**src/rtl/servo_pkg.sv**
```systemverilog
// Shared constants and types for the servo sweep controller and its frame timer.
package servo_pkg;

  localparam int DEF_FRAME_US  = 20000;
  localparam int DEF_MIN_US    = 1000;
  localparam int DEF_MAX_US    = 2000;
  localparam int DEF_CENTER_US = 1500;

  // Pulse widths and microsecond counts are carried as 16-bit unsigned values.
  typedef logic [15:0] pw_t;

  typedef enum logic {
    ST_IDLE   = 1'b0,
    ST_UPDATE = 1'b1
  } state_t;

endpackage

```
**src/rtl/servo_frame_timer.sv**
```systemverilog
// Frame timebase: divides CLK down to a 1 us tick, counts microseconds within a
// frame and strobes frame_tick for one cycle whenever the count wraps to zero.
module servo_frame_timer
  import servo_pkg::*;
#(
  parameter int CLK_F    = 50,
  parameter int FRAME_US = DEF_FRAME_US
) (
  input  logic CLK,
  input  logic RST_N,
  output pw_t  us_cnt,
  output logic frame_tick
);

  localparam int PW = (CLK_F > 1) ? $clog2(CLK_F) : 1;

  logic [PW-1:0] presc_q;

  // Prescaler, microsecond counter and frame boundary strobe.
  always_ff @(posedge CLK or negedge RST_N) begin
    if (!RST_N) begin
      presc_q    <= '0;
      us_cnt     <= '0;
      frame_tick <= 1'b0;
    end else begin
      frame_tick <= 1'b0;
      if (presc_q == PW'(CLK_F - 1)) begin
        presc_q <= '0;
        if (us_cnt == 16'(FRAME_US - 1)) begin
          us_cnt     <= '0;
          frame_tick <= 1'b1;
        end else begin
          us_cnt <= us_cnt + 16'd1;
        end
      end else begin
        presc_q <= presc_q + PW'(1);
      end
    end
  end

endmodule

```
**src/rtl/servo_sweep_ctrl.sv**
```systemverilog
// Multi-channel servo position scheduler. Commands set a clamped target and a
// per-frame slew limit per channel; once per frame a single shared slew ALU
// walks all channels, one per cycle, moving pulse_len toward its target.
module servo_sweep_ctrl
  import servo_pkg::*;
#(
  parameter int CLK_F     = 50,
  parameter int NUM_CH    = 4,
  parameter int FRAME_US  = DEF_FRAME_US,
  parameter int MIN_US    = DEF_MIN_US,
  parameter int MAX_US    = DEF_MAX_US,
  parameter int CENTER_US = DEF_CENTER_US,
  localparam int CW       = (NUM_CH > 1) ? $clog2(NUM_CH) : 1
) (
  input  logic                 CLK,
  input  logic                 RST_N,
  input  logic                 cmd_valid,
  output logic                 cmd_ready,
  input  logic [CW-1:0]        cmd_chan,
  input  logic [15:0]          cmd_target,
  input  logic [7:0]           cmd_step,
  output logic [16*NUM_CH-1:0] pulse_len,
  output logic [NUM_CH-1:0]    moving,
  output logic                 frame_tick
);

  // Saturate a requested pulse length into the legal servo range.
  function automatic pw_t clamp_us(input pw_t v);
    if (v < 16'(MIN_US))      return 16'(MIN_US);
    else if (v > 16'(MAX_US)) return 16'(MAX_US);
    else                      return v;
  endfunction

  // One slew step: move cur toward tgt by at most stp, landing exactly on tgt
  // when it is within reach. stp == 0 means no limit.
  function automatic pw_t slew(input pw_t cur, input pw_t tgt, input logic [7:0] stp);
    logic signed [16:0] d;
    logic        [16:0] mag;
    d   = $signed({1'b0, tgt}) - $signed({1'b0, cur});
    mag = d[16] ? $unsigned(-d) : $unsigned(d);
    if (stp == 8'd0 || mag <= {9'd0, stp}) return tgt;
    else if (d[16])                        return cur - {8'd0, stp};
    else                                   return cur + {8'd0, stp};
  endfunction

  pw_t           us_cnt;
  logic          sweep_start;
  state_t        state_q, state_d;
  logic [CW-1:0] idx_q;

  pw_t           target_q [NUM_CH];
  logic [7:0]    step_q   [NUM_CH];
  pw_t           pulse_q  [NUM_CH];
  logic [NUM_CH-1:0] moving_q;

  pw_t           tgt_clamped;
  pw_t           slew_next;
  logic          cmd_fire;
  logic          chan_ok;

  servo_frame_timer #(
    .CLK_F    (CLK_F),
    .FRAME_US (FRAME_US)
  ) u_timer (
    .CLK        (CLK),
    .RST_N      (RST_N),
    .us_cnt     (us_cnt),
    .frame_tick (frame_tick)
  );

  // The strobe coincides with the counter sitting at zero; qualify on both.
  assign sweep_start = frame_tick && (us_cnt == '0);

  assign cmd_ready   = (state_q == ST_IDLE);
  assign cmd_fire    = cmd_valid && cmd_ready;
  assign chan_ok     = (int'(cmd_chan) < NUM_CH);
  assign tgt_clamped = clamp_us(cmd_target);

  // Shared slew ALU, fed by whichever channel the sweep index points at.
  always_comb begin
    slew_next = slew(pulse_q[idx_q], target_q[idx_q], step_q[idx_q]);
  end

  // FSM state register and sweep channel index.
  always_ff @(posedge CLK or negedge RST_N) begin
    if (!RST_N) begin
      state_q <= ST_IDLE;
      idx_q   <= '0;
    end else begin
      state_q <= state_d;
      idx_q   <= (state_q == ST_UPDATE) ? idx_q + CW'(1) : '0;
    end
  end

  // Next-state: a frame boundary starts a sweep of exactly NUM_CH cycles.
  always_comb begin
    state_d = state_q;
    case (state_q)
      ST_IDLE:   if (sweep_start) state_d = ST_UPDATE;
      ST_UPDATE: if (idx_q == CW'(NUM_CH - 1)) state_d = ST_IDLE;
      default:   state_d = ST_IDLE;
    endcase
  end

  // Per-channel register file: command writes in IDLE, slew writes in UPDATE.
  always_ff @(posedge CLK or negedge RST_N) begin
    if (!RST_N) begin
      for (int ch = 0; ch < NUM_CH; ch++) begin
        target_q[ch] <= 16'(CENTER_US);
        step_q[ch]   <= 8'd0;
        pulse_q[ch]  <= 16'(CENTER_US);
      end
      moving_q <= '0;
    end else begin
      if (cmd_fire && chan_ok) begin
        target_q[cmd_chan] <= tgt_clamped;
        step_q[cmd_chan]   <= cmd_step;
        if (cmd_step == 8'd0) begin
          pulse_q[cmd_chan]  <= tgt_clamped;
          moving_q[cmd_chan] <= 1'b0;
        end else begin
          moving_q[cmd_chan] <= (pulse_q[cmd_chan] != tgt_clamped);
        end
      end
      if (state_q == ST_UPDATE) begin
        pulse_q[idx_q]  <= slew_next;
        moving_q[idx_q] <= (slew_next != target_q[idx_q]);
      end
    end
  end

  // Flatten the per-channel positions onto the output bus.
  always_comb begin
    pulse_len = '0;
    for (int ch = 0; ch < NUM_CH; ch++) begin
      pulse_len[16*ch +: 16] = pulse_q[ch];
    end
  end

  assign moving = moving_q;

endmodule
```
**config.mk**
```make
export PLATFORM = ihp-sg13g2
export DESIGN_NAME = servo_sweep_ctrl
export DESIGN_NICKNAME = d
export VERILOG_FILES = /design/src/rtl/servo_pkg.sv /design/src/rtl/servo_frame_timer.sv /design/src/rtl/servo_sweep_ctrl.sv
export SDC_FILE = /design/constraint.sdc
export NUM_CORES = 1
export LEC_CHECK = 0
export BUFFER_PORTS_ARGS = -buffer_cell sg13g2_buf_2
export CORE_ASPECT_RATIO = 1.1
export CORE_MARGIN = 20
export CORE_UTILIZATION = 55
export DETAILED_ROUTE_END_ITERATION = 8
export PLACE_DENSITY = 0.79
export SLEW_MARGIN = 40
export SYNTH_ARGS = -nofsm -noshare
export SYNTH_HDL_FRONTEND = slang
export SYNTH_SLANG_ARGS = --single-unit
```
**constraint.sdc**
```tcl
create_clock -name CLK -period 2.9 [get_ports CLK]
set_input_delay 0.58 -clock CLK [delete_from_list [all_inputs] [get_ports CLK]]
set_output_delay 0.58 -clock CLK [all_outputs]
set_load 0.01 [all_outputs]
```
==> results of run 1 <==
==> registers in the layout, indices dropped and copies added (netlist names) <==
register	cells
idx_q	2
moving	4
pulse_len	64
state_q	1
step_q	32
target_q	44
u_timer.frame_tick	1
u_timer.presc_q	6
u_timer.us_cnt	16
==> cell type report <==
class	instances	area, um^2	share of cell area (%)
inverter	59	321	1.28
multi-input combinational	851	10700	42.6
clock inverter	10	54.4	0.217
clock buffer	49	1500	5.99
sequential	170	8330	33.2
timing repair buffer	486	4210	16.8
==> critical path, delay by kind of cell (launching register included) <==
family	cells	cell delay (ps)
simple gates	7	940
buf+inv	6	730
compound gates	4	560
mux	2	490
flops	1	220
xor+xnor	1	160
==> routing by layer <==
| metal | global-route usage [%] | part of all wire (%) | up-vias | wire length (um) |
|---|---|---|---|---|
| Metal5 | 0.0190 | 0.27 | - | 155 |
| Metal3 | 18.1 | 38 | 976 | 22300 |
| Metal4 | 2.30 | 13 | 30 | 7720 |
| Metal2 | 34.3 | 48 | 5630 | 27900 |
| Metal1 | - | - | 5312 | - |
==> through the flow <==
stage                     util [%]  power [uW]  setup WS (ps)  TNS [ps]  cells
after floorplan                  -        3770           94.6         0   1191
after global routing          69.7        6740           -466    -26460   1625
after CTS                     68.5        6500           -187     -9270   1602
after detailed placement      63.8        4060           -239    -12420   1530
after global placement        63.8        4040           -128     -5340   1530
final                         69.7        6590           -339    -17760   1625
==> logic make-up (layout without fill, tap and decap cells) <==
kind of cell	Yosys count	in the layout	share of synthesized area (%)
AOI/OAI and AO/OA	272	272	13.9
xor gates and xnor gates	69	69	4.90
buffers and inverters	170	604	7.39
DFF	170	170	40.8
muxes	127	127	15.8
and+or+nand+nor	383	383	17.3
==> synth_stat cells, drive strengths merged, types with 11 or more instances <==
library cell,count
nand4,13
a21oi,46
nor3,25
inv,59
mux4,46
nand2,67
nor2,76
dfrbpq,170
buf,111
nand3,40
nand2b,26
nor2b,21
a221oi,28
and3,11
a22oi,49
and2,38
or2,17
mux2,81
xor2,27
xnor2,42
or4,12
a21o,34
nor4,17
o21ai,115
==> repair_timing <==
| item | in CTS | in global routing |
|---|---|---|
| setup buffers | 13 | 24 |
| pin swaps | 24 | 41 |
| gates resized for setup | 12 | 45 |
| setup endpoints to repair | 68 | 68 |
==> final timing paths <==
kind	start	end	slack, ps
worst min-delay path	target_q[50]	target_q[50]	290
worst min register to register	target_q[50]	target_q[50]	290
min in group asynchronous	RST_N	target_q[22]	490
worst max register to register	idx_q[1]	pulse_len[20]	-340
max in group asynchronous	RST_N	step_q[18]	1590
worst max-delay path	idx_q[1]	pulse_len[20]	-340
==> power by group through the flow <==
stage                     registers, uW  logic (uW)  clock network (uW)
after floorplan                    3270         501                   0
after CTS                          3260         801                2440
after global routing               3270         921                2550
after detailed placement           3280         780                   0
after global placement             3280         762                   0
final                              3270         861                2460
==> metrics.md, run 1 <==
| Metric | Value |
|---|---|
| Worst slew pin tran | 445 ps |
| Post-Syn Nets | 1220 |
| Slowest cell on crit path | mux4_1 |
| Clock slew at reported path FFs | 30 ps |
| CTS HTree Levels | 5 |
| Synth area leader | dfrbpq_1 |
| Kind of critical path | flip-flop to flip-flop |
| Final slew viol count | 0 |
| # fillers | 1538 |
| CTS Hold Bufs | 0 |
| Worst VDD drop | 6.42 mV |
| Switching Share | 20.5% |
| Final worst-path cycle share | 112% |
| Distinct cells, synth | 37 |
| Die Span Y | 242 um |
| Rel. slew slack | 82.2% |
| Core area | 0.0360 mm^2 |
| Detailed Place HPWL | 40400 um |
| Worst Setup End Kind | flip-flop |
| Via density | 7.35 |
| Post-route cell area | 0.0251 mm^2 |
| Layout area overhead | 22.9% |
| Leading cell type in the layout, fill and taps excluded | buf_1 |
| Peak Freq | 309 MHz |
| Max-fanout violation count | 1 |
| Crit-path max FO | 8 |
| Synth Register Bits | 170 |
| Primary FF master, synth | dfrbpq_1 |
| R2R depth | 20 |
| Outcome | finished with violations |
| Total wire length | 58000 um |
| Post-layout min period | 3240 ps |
| Hold_ws | 291 ps |
| Top cell type's share of synthesized area | 40.8% |
| Initial antenna violation count | 0 |
| WL/cell | 35.7 um |
| Root Buffer | buf_8 |
| Pwr dens | 262 mW/mm^2 |
| Clock Power Share | 37.4% |
| Overflow after GRT | 0 |
| Final setup vio count | 68 |
| Failing checks | fanout limit, setup timing |
| Hold Crit Class | flip-flop to flip-flop |
| Gpl congestion | 0.536 |
| ANT cells | 0 |
| CP required | 3120 ps |
| Clk sinks | 170 |
| Placed inst area | 0.0230 mm^2 |
| Initial Utilization | 56.7% |
| Int Power | 5240 uW |
| Avg Cell Area, Syn | 17.2 um^2 |
| Syn Inst Count | 1191 |
| Drt pass-1 iters | 7 |
| WHS Path Cells | 2 |
| Num CTS Buffers | 49 |
| Sw power | 1350 uW |
| Post-synthesis sequential area ratio | 40.8% |
| First-pass GRT wire length | 82100 um |
| IO buf count | 98 |
| TAP cells | 0 |
| Worst skew pair latency | 380 ps |
| Synth warn | 1 |
| Gr usage total | 13.1% |
| Vias in the first global route | 11200 |
| Deepest clock path buffer count | 3 |
| Critical path startpoint category | flip-flop |
| I/O pin cnt | 99 |
| # nets final | 1646 |
| Die width | 224 um |
| Ratio of cells with drive above 1 in the final layout | 16.3% |
| Static leakage | 0.898 uW |
| Critical path, cell by cell | buf_8 -> buf_8 -> mux4_1 -> xor2_1 -> nor4_2 -> nand3_1 -> a221oi_1 -> buf_2 -> or3_1 -> and3_1 -> o21ai_1 -> nand3_1 -> nand4_1 -> buf_2 -> a221oi_1 -> buf_2 -> or2_1 -> buf_8 -> mux2_2 -> o21ai_1 |
| Site Rows | 52 |
| Comb pwr share | 13.1% |
| Unrepaired setup endpoints after global routing | yes |
| Critical path data arrival time | 3460 ps |
| Via Count | 11900 |
| CTS tree | built |
| Synthesized area | 0.0204 mm^2 |
| DRC viols | 0 |
| Final worst slack | -339 ps |
| Commonest non-fill, non-tap cells in the layout | buf_1 (314), dfrbpq_1 (168), buf_2 (150) |
| Routed Antenna Nets | 0 |
| Hold Fails Final Rpt | 0 |
| Synth area leaders | dfrbpq_1 (41%), mux4_1 (8.6%), mux2_1 (6.7%) |
| Worst Skew | 16.9 ps |
| Die area | 0.0542 mm^2 |
| Critical path's largest stage delay | 270 ps |
| DR iter-0 viols | 1212 |
| Max-Cap Viols | 0 |
| Seq pwr share | 49.5% |
| Largest net degree at the start of global routing | 17 |
Power figures use the tool's default switching activity.
==> run 2: changes to the inputs <==
- CORE_ASPECT_RATIO: 1.1 -> not set
- RECOVER_POWER: not set -> 100
==> metrics.md, run 2 (synthesized netlist as in run 1, its figures left out) <==
| Metric | Value |
|---|---|
| Outcome | finished with violations |
| Failing checks | fanout limit, setup timing |
| Rel. slew slack | 85.0% (+2.7 points) |
| Worst skew pair latency | 380 ps (about the same) |
| DR iter-0 viols | 980 (-19%) |
| # nets final | 1662 (+0.97%) |
| WL/cell | 32.8 um (-8.2%) |
| Drt pass-1 iters | 5 (-2) |
| Pwr dens | 259 mW/mm^2 (-1.2%) |
| Max-Cap Viols | 0 (unchanged) |
| Worst Setup End Kind | flip-flop |
| I/O pin cnt | 99 (unchanged) |
| Core area | 0.0364 mm^2 (+0.94%) |
| Post-layout min period | 3230 ps (-8.70 ps) |
| Site Rows | 50 (-3.8%) |
| Kind of critical path | flip-flop to flip-flop |
| Highest Signal Layer | Metal5 |
| Place WS | -297 ps (-58.2 ps) |
| Crit-path most repeated cell | buf_2 |
| Via Count | 11700 (-2.5%) |
| Final worst slack | -330 ps (+8.70 ps) |
| Critical path startpoint category | flip-flop |
| Critical path's largest stage delay | 240 ps (-30 ps) |
| Peak Freq | 310 MHz (+0.27%) |
| Max-fanout violation count | 1 (unchanged) |
| Largest register FFs | 64 (unchanged) |
| CP required | 3130 ps (about the same) |
| ANT cells | 0 (unchanged) |
| Num CTS Buffers | 49 (unchanged) |
| Critical path, cell by cell | buf_8 -> buf_1 -> mux4_1 -> nand2b_2 -> buf_1 -> nor3_1 -> or4_1 -> a221oi_1 -> buf_2 -> a221oi_1 -> buf_2 -> buf_1 -> nor2_1 -> xor2_1 -> buf_2 -> nor2_1 -> o21ai_1 -> a221oi_1 -> buf_2 -> or2_1 -> buf_8 -> mux2_2 -> o21ai_1 |
| Metal4 WL | 5510 um (-29%) |
| Final cell count without fillers | 1641 (+0.98%) |
| Gpl congestion | 0.525 (-2.0%) |
| CTS tree | built |
| Clock slew at reported path FFs | 30 ps (about the same) |
| Placed Instances | 1515 (-0.98%) |
| Worst Skew | 21.3 ps (+4.39 ps) |
| Final setup vio count | 68 (unchanged) |
| Root Buffer | buf_8 |
| Hold Fails Final Rpt | 0 (unchanged) |
| Slowest cell on crit path | dfrbpq_2 |
| TAP cells | 0 (unchanged) |
| Commonest non-fill, non-tap cells in the layout | buf_1 (331), dfrbpq_1 (168), buf_2 (143) |
| Leading cell type in the layout, fill and taps excluded | buf_1 |
| Worst slew pin tran | 377 ps (-68.4 ps) |
| Metal3 WL post-DR | 21600 um (-2.9%) |
| Die Span Y | 233 um (-3.9%) |
| Initial Utilization | 56.2% (-0.53 points) |
| Die area | 0.0542 mm^2 (about the same) |
| Static leakage | 0.907 uW (+0.99%) |
| Final worst-path cycle share | 111% (-0.30 points) |
| Largest net degree at the start of global routing | 17 (unchanged) |
| Clk sinks | 170 (unchanged) |
| Critical path data arrival time | 3460 ps (about the same) |
| CP top delay family | buffers and inverters |
| Routed Antenna Nets | 0 (unchanged) |
| Deepest clock path buffer count | 3 (unchanged) |
| Gr usage total | 12.6% (-0.50 points) |
| Vias in the first global route | 11000 (-1.2%) |
| Buf+Inv Stages, Crit Path | 9 (+3) |
| Initial antenna violation count | 0 (unchanged) |
| Layout area overhead | 24.0% |
| Unrepaired setup endpoints after global routing | yes |
| Total wire length | 53800 um (-7.3%) |
| Overflow after GRT | 0 (unchanged) |
| Worst VDD drop | 7.78 mV (+21%) |
| Final slew viol count | 0 (unchanged) |
| DRC viols | 0 (unchanged) |
| Die width | 233 um (+4.0%) |
| Detailed Place HPWL | 40200 um (-0.59%) |
| Routed Metal2 length | 26500 um (-5.2%) |
| First-pass GRT wire length | 79400 um (-3.3%) |
| Hold Crit Class | flip-flop to flip-flop |
| Crit-path max FO | 6 (-2) |
| CTS HTree Levels | 5 (unchanged) |
| IO buf count | 98 (unchanged) |
| Ratio of cells with drive above 1 in the final layout | 16.6% (+0.27 points) |
| Via density | 7.10 (-3.4%) |
## run 2: repair_timing
| item | in CTS | in global routing |
|---|---|---|
| pin swaps | 23 | 41 |
| setup buffers | 30 | 38 |
| endpoints found under the setup margin | 68 | 68 |
| gates resized for setup | 41 | 32 |
| hold buffers | 0 | 0 |
## run 2: area by class of cell
type	count	area, um^2
fill	1558	11000
clock inverter	10	54.4
sequential	170	8330
inverter	59	323
multi-input combinational	851	10700
timing repair buffer	502	4380
clock buffer	49	1500
## run 2: stage by stage
step           utilization [%]  hold WS, ps  total power [uW]  TNS [ps]  area (um^2)
2_1_floorplan                -          261              3770         0        20400
3_3_place_gp              62.9          275              4030     -9940        22900
3_5_place_dp              62.9          278              4050    -15720        22900
4_1_cts                   68.4          286              6500     -5910        24900
5_1_grt                   69.6          304              6750    -27390        25300
6_report                  69.6          286              6560    -18020        25300
## run 2: worst reg2reg max path, delay by kind of cell, from the launching register on
kind,cells,stage delay (ps)
simple gates,6,760
compound gates,5,590
flops,1,240
buf+inv,9,970
mux,2,430
xor+xnor,1,120
## run 2: report_power, final
part	internal, uW	switching, uW
logic	392	474
registers	3210	51.0
clock network	1650	794
## run 2: final timing paths
check	startpoint	end	slack [ps]	depth (start not counted)
setup reg to reg	idx_q[0]	pulse_len[38]	-330	23
max in group asynchronous	RST_N	step_q[0]	1390	5
hold reg to reg	target_q[50]	target_q[50]	290	2
setup / recovery	idx_q[0]	pulse_len[38]	-330	23
hold / removal	target_q[50]	target_q[50]	290	2
min in group asynchronous	RST_N	target_q[17]	570	1
## run 2: metal layers
metal / up-vias / track usage, %
Metal1: 5343 / -
Metal2: 5444 / 32.3
Metal3: 828 / 18.2
Metal4: 39 / 1.73
Metal5: - / 0
